File: src/rtl/covariance_unit_pkg.sv
// Sizing defaults and FSM encoding shared by the covariance unit.
package covariance_unit_pkg;

    localparam int N_SAMPLES = 128;
    localparam int LOG2_N    = $clog2(N_SAMPLES);
    localparam int DATA_W    = 16;
    localparam int ACC_W     = 2 * DATA_W + LOG2_N;

    typedef enum logic [2:0] {
        S_IDLE  = 3'd0,
        S_ACC   = 3'd1,
        S_DRAIN = 3'd2,
        S_SCALE = 3'd3,
        S_DONE  = 3'd4
    } state_e;

endpackage

File: src/rtl/covariance_unit_mac.sv
// Signed multiply, product register and accumulator for one covariance term.
module cov_mac
    import covariance_unit_pkg::*;
#(
    parameter int DW = DATA_W,
    parameter int AW = ACC_W
) (
    input  logic                 clk_i,
    input  logic                 clr_i,
    input  logic                 en_i,
    input  logic signed [DW-1:0] a_i,
    input  logic signed [DW-1:0] b_i,
    output logic signed [AW-1:0] acc_o
);

    localparam int PW = 2 * DW;

    logic signed [PW-1:0] prod_q, prod_d;
    logic signed [AW-1:0] acc_q, acc_d;
    logic                 pv_q, pv_d;

    // Product lands one cycle after en_i, accumulated the cycle after.
    always_comb begin
        prod_d = prod_q;
        pv_d   = en_i;
        acc_d  = acc_q;
        if (en_i) begin
            prod_d = PW'(a_i) * PW'(b_i);
        end
        if (pv_q) begin
            acc_d = acc_q + AW'(prod_q);
        end
    end

    always_ff @(posedge clk_i) begin
        if (clr_i) begin
            prod_q <= '0;
            pv_q   <= 1'b0;
            acc_q  <= '0;
        end else begin
            prod_q <= prod_d;
            pv_q   <= pv_d;
            acc_q  <= acc_d;
        end
    end

    assign acc_o = acc_q;

endmodule

File: src/rtl/covariance_unit.sv
// Frame-based covariance of two centered channels: E[x1^2], E[x1*x2], E[x2^2].
module covariance_unit #(
    parameter int N_SAMPLES = covariance_unit_pkg::N_SAMPLES,
    parameter int DATA_W    = covariance_unit_pkg::DATA_W
) (
    input  logic                     CLK_cov,
    input  logic                     GO_cov,
    input  logic                     En_cov,
    input  logic signed [DATA_W-1:0] x1,
    input  logic signed [DATA_W-1:0] x2,
    output logic                     COV_busy,
    output logic                     COV_done,
    output logic signed [2*DATA_W-1:0] c11,
    output logic signed [2*DATA_W-1:0] c12,
    output logic signed [2*DATA_W-1:0] c22
);
    import covariance_unit_pkg::*;

    localparam int LG = $clog2(N_SAMPLES);
    localparam int AW = 2 * DATA_W + LG;
    localparam int PW = 2 * DATA_W;

    state_e state_q, state_d;

    logic [LG-1:0]            cnt_q, cnt_d;
    logic                     wrap_q, wrap_d;
    logic                     v_q, v_d;
    logic signed [DATA_W-1:0] x1_q, x1_d, x2_q, x2_d;
    logic signed [PW-1:0]     c11_q, c11_d, c12_q, c12_d, c22_q, c22_d;
    logic signed [AW-1:0]     a11, a12, a22;
    logic                     accept, clr;

    assign clr = !GO_cov;

    // Once the last pair is taken, ACC lingers a cycle but accepts nothing.
    assign accept = En_cov &&
        (state_q == S_IDLE || (state_q == S_ACC && !wrap_q));

    always_ff @(posedge CLK_cov) begin
        if (!GO_cov) begin
            state_q <= S_IDLE;
        end else begin
            state_q <= state_d;
        end
    end

    always_comb begin
        state_d = state_q;
        unique case (state_q)
            S_IDLE:  if (En_cov) state_d = S_ACC;
            S_ACC:   if (wrap_q) state_d = S_DRAIN;
            S_DRAIN: state_d = S_SCALE;
            S_SCALE: state_d = S_DONE;
            default: state_d = state_q;
        endcase
    end

    always_comb begin
        COV_busy = 1'b0;
        COV_done = 1'b0;
        unique case (state_q)
            S_ACC, S_DRAIN, S_SCALE: COV_busy = 1'b1;
            S_DONE:                  COV_done = 1'b1;
            default: ;
        endcase
    end

    always_comb begin
        cnt_d  = cnt_q;
        wrap_d = wrap_q;
        v_d    = accept;
        x1_d   = x1_q;
        x2_d   = x2_q;
        c11_d  = c11_q;
        c12_d  = c12_q;
        c22_d  = c22_q;
        if (accept) begin
            cnt_d = cnt_q + LG'(1);
            x1_d  = x1;
            x2_d  = x2;
            if (cnt_q == '1) wrap_d = 1'b1;
        end
        if (state_q == S_SCALE) begin
            c11_d = PW'(a11 >>> LG);
            c12_d = PW'(a12 >>> LG);
            c22_d = PW'(a22 >>> LG);
        end
    end

    always_ff @(posedge CLK_cov) begin
        if (!GO_cov) begin
            cnt_q  <= '0;
            wrap_q <= 1'b0;
            v_q    <= 1'b0;
            x1_q   <= '0;
            x2_q   <= '0;
            c11_q  <= '0;
            c12_q  <= '0;
            c22_q  <= '0;
        end else begin
            cnt_q  <= cnt_d;
            wrap_q <= wrap_d;
            v_q    <= v_d;
            x1_q   <= x1_d;
            x2_q   <= x2_d;
            c11_q  <= c11_d;
            c12_q  <= c12_d;
            c22_q  <= c22_d;
        end
    end

    cov_mac #(.DW(DATA_W), .AW(AW)) u_m11 (
        .clk_i(CLK_cov), .clr_i(clr), .en_i(v_q),
        .a_i(x1_q), .b_i(x1_q), .acc_o(a11)
    );

    cov_mac #(.DW(DATA_W), .AW(AW)) u_m12 (
        .clk_i(CLK_cov), .clr_i(clr), .en_i(v_q),
        .a_i(x1_q), .b_i(x2_q), .acc_o(a12)
    );

    cov_mac #(.DW(DATA_W), .AW(AW)) u_m22 (
        .clk_i(CLK_cov), .clr_i(clr), .en_i(v_q),
        .a_i(x2_q), .b_i(x2_q), .acc_o(a22)
    );

    assign c11 = c11_q;
    assign c12 = c12_q;
    assign c22 = c22_q;

endmodule

File: config.mk
export PLATFORM = asap7
export DESIGN_NAME = covariance_unit
export DESIGN_NICKNAME = d
export VERILOG_FILES = /design/src/rtl/covariance_unit_pkg.sv /design/src/rtl/covariance_unit_mac.sv /design/src/rtl/covariance_unit.sv
export SDC_FILE = /design/constraint.sdc
export NUM_CORES = 2
export LEC_CHECK = 0
export ABC_AREA = 1
export ABC_CLOCK_PERIOD_IN_PS = 2820
export BUFFER_PORTS_ARGS = -buffer_cell BUFx2_ASAP7_75t_R
export CORE_MARGIN = 1
export CORE_UTILIZATION = 37
export CORNER = TC
export DETAILED_ROUTE_END_ITERATION = 10
export PLACE_DENSITY = 0.65
export SLEW_MARGIN = 40
export SYNTH_ARGS = -nofsm -noshare
export SYNTH_HDL_FRONTEND = slang
export SYNTH_SLANG_ARGS = --single-unit
File: constraint.sdc
# times in ps, capacitances in fF
create_clock -name CLK_cov -period 2820 [get_ports CLK_cov]
set_input_delay 564 -clock CLK_cov [delete_from_list [all_inputs] [get_ports CLK_cov]]
set_output_delay 564 -clock CLK_cov [all_outputs]
set_load 0.5 [all_outputs]
==> results.md <==
* Wire length on M3 at a little over 7 mm
* Final Slew Violations at 0
* RSZ-0062 raised after global routing: false
* Hold WS at 52.6 ps
* Setup WS pre-CTS at 1782 ps
* CP startpoint kind: flip-flop
* Avg Cell Area, Syn at 0.115 um^2
* #FFs+latches synth at 352
* Leak pwr at 639 nW
* Post-Route WL at 15.3 mm
* NumNets Final at 6260
* Hold_buf cts at 0
* Yosys Warn Count at 1
* Largest net degree at the start of global routing at 115
* Final period utilization at 0.373
* Final ANT Viol Nets at 0
* I/O Buffers at 132
* Peak supply drop at 1700 uV
* N_diodes at 0
* Via count at 46100
* Core Rows at approximately 160
* Die H at between 40 and 50 um
* Critical Path AT at 1134 ps
* Clock-pin slew on the worst setup and hold paths at 19 ps
* IO Count at 133
* M4 Use GR at 0.0215
* Post-synth top area share at 0.158
* Starting Density at 0.372
* Htree depth at 1
* Sequential fraction of the synthesis area at 0.155
* Initial DRC count at 1001
* Area of the mapped netlist at roughly 660 um^2
* Root Driver: BUFx8
* Critical path class: reg -> reg
* Worst setup margin at 1769 ps
* Die area at 1970 um^2
* Global routing usage on M3 at 0.185
* Vias in the first global route at 42800
* CTS buffer count at 22
* Final setup viols at 0
* Clock skew at 12.9 ps
* M2 GRT Util at 0.233
* Outcome: finished, final reports clean
* Ranking of synthesized cells by area: FAx1 16%, XOR2x2 16%, DFFHQNx1 15%
* Main flop type after synthesis: DFFHQNx1
* Postcts setup bufs at 0
* Crit path max fanout at 18
* Compound-Gate Fraction of Synth Area at 0.225
* DRT Pass-1 Iters at 5
* Routed length on M4 at 1.74 mm
* Busiest grt layer: M2
* DR vias/cell at 7.54
* Worst-skew pair later-pin latency at a little over 100 ps
* Wire length on M2 at 6.01 mm
* Crit end category: flip-flop
* Max Cap Viol at 0
* Global-route wire length before repair at 23.5 mm
* Crit path required time at 2903 ps
* Post-synth top cells: 1137 x INVx1, 643 x XOR2x2, 640 x NOR2x1
* Share of cells above drive strength 1 at 0.322
* Resized Gates After CTS at 0
* Simple-Gate Fraction of Synth Area at 0.166
* Total global-route track usage at 0.0929
* F_max at 952 MHz
* Post-DP HPWL at 11.5 mm
* XOR/XNOR share of the synthesized area at 0.185
* Clock Path Buffers at 3
* Synth Instances at ~5700
* Routed length per instance at 2.50 um
* DRC errors left at 0
* Worst hold path class: reg -> reg
* Clock sink count at around 350
* Final worst path period need at 1051 ps
* Syn_nets at 6292
* CTS tree: built
* Die Width at between 40 and 50 um
* Share of flip-flops with an asynchronous set or reset at 0
* Finished Core Util at 0.386
* Cell with the most instances after synthesis: INVx1
* Synth area leader: FAx1
* Core footprint at 1780 um^2
* Post-synthesis adder-cell area fraction at 0.163
* Slew headroom at 0.414
* Final RePlAce weighted congestion at about 0.6
* Number of fill cells in the layout at 8588
* Area delta synth->final at 3.70%
* Pwr dens at about 3400 nW/um^2
* Final Hold Violating Endpoints at 0
* Worst slew pin tran at 188 ps
* Grt ovf at 0
* Combinational family with the most area after synthesis: compound AO/OA/AOI/OAI gates
* Synth cell types at 39
* Setup TNS at 0 ps
==> cell families after synthesis <==
kind of cell             count (synthesis)
XOR/XNOR                               765
flip-flops                             352
adder cells (fa/ha/maj)                540
buffers and inverters                 1421
AND/OR/NAND/NOR                       1240
AO/OA/AOI/OAI                         1426
==> layout make-up <==
type                    instances  area, um^2  area share
clock buffers                  34        9.11      0.0132
clock inverters                 6        1.31     0.00191
inverters                    1139        50.0      0.0727
multi-input cells            3971         490       0.712
flip-flops and latches        352         103       0.149
well taps                     391        11.4      0.0166
repair buffers                226        23.5      0.0341
==> routing by layer <==
metal  up-vias  part of all wire
M3        2941              0.47
M1       16700                 -
M5          12             0.020
M2       26200              0.39
M6           0           0.00065
M7           -                 0
M4         283              0.11
==> placed cells by master, fill, tap and decap left out, types with 4 or more instances in the layout <==
| master | count |
|---|---|
| AOI21x1 | 296 |
| OA21x2 | 389 |
| OA211x2 | 12 |
| INVx2 | 4 |
| MAJx2 | 27 |
| AND2x2 | 351 |
| AND3x1 | 48 |
| AO21x1 | 463 |
| NOR2x1 | 640 |
| BUFx3 | 54 |
| FAx1 | 513 |
| NAND2x1 | 148 |
| NAND3x1 | 5 |
| OR3x1 | 21 |
| BUFx4f | 5 |
| BUFx6f | 13 |
| AO221x1 | 26 |
| INVx1 | 1131 |
| DFFHQNx1 | 347 |
| AO32x1 | 137 |
| AOI211x1 | 5 |
| OAI22x1 | 5 |
| BUFx2 | 137 |
| NOR2x2 | 9 |
| BUFx12f | 5 |
| XNOR2x2 | 117 |
| XOR2x2 | 643 |
| OR2x2 | 12 |
| BUFx16f | 36 |
| OAI21x1 | 65 |
| AO22x1 | 20 |
| AOI22x1 | 5 |
==> worst paths after layout <==
check | from | to | slack (ps) | depth (start not counted)
min | c11[13] | c11[13] | 53 | 1
max | x1_q[6] | u_m11.prod_q[26] | 1769 | 27
min reg2reg | c11[13] | c11[13] | 53 | 1
max reg2reg | x1_q[6] | u_m11.prod_q[26] | 1769 | 27
==> critical path, stage by stage, from the launching register on <==
cell and delay, ps:
DFFHQNx1 122, BUFx3 59, NOR2x1 75, INVx1 91, OA21x2 44, XNOR2x2 39
FAx1 57, AND2x2 35, FAx1 39, INVx1 19, FAx1 42, INVx1 19
FAx1 70, NOR2x1 27, INVx1 19, NAND2x1 16, OA21x2 25, AOI211x1 16
AO21x1 29, OA21x2 27, AOI21x1 22, AOI21x1 22, INVx1 15, AOI21x1 16
INVx1 12, AO21x1 20, XNOR2x2 36, AOI21x1 11
==> power breakdown <==
group	leakage (nW)	internal (W)	switching, W	total (W)
sequential	78.6	0.000202	0.0000341	0.000237
combinational	545	0.000890	0.00109	0.00198
clock	15.1	0.0000696	0.0000595	0.000129
total	639	0.00116	0.00118	0.00234
==> flip-flops by register name, summed over array words and instances, names as in the netlist <==
| name | count |
|---|---|
| state_q | 3 |
| v_q | 1 |
| c22 | 32 |
| u_m12.prod_q | 32 |
| u_m11.prod_q | 31 |
| cnt_q | 7 |
| c11 | 32 |
| u_m11.acc_o | 39 |
| u_m12.acc_o | 39 |
| u_m22.acc_o | 39 |
| c12 | 32 |
| u_m12.pv_q | 1 |
| x1_q | 16 |
| wrap_q | 1 |
| x2_q | 16 |
| u_m22.prod_q | 31 |
==> metrics by stage <==
stage | total power, W | cells | cell area [um^2]
4_1_cts | 0.00234 | 6092 | 682
6_report | 0.00234 | 6119 | 688
2_1_floorplan | 0.00203 | 5744 | 663
3_5_place_dp | 0.00221 | 6052 | 671
5_1_grt | 0.00245 | 6119 | 688
3_3_place_gp | 0.00220 | 6044 | 669
Note: power is estimated with default switching activity, not from simulation.
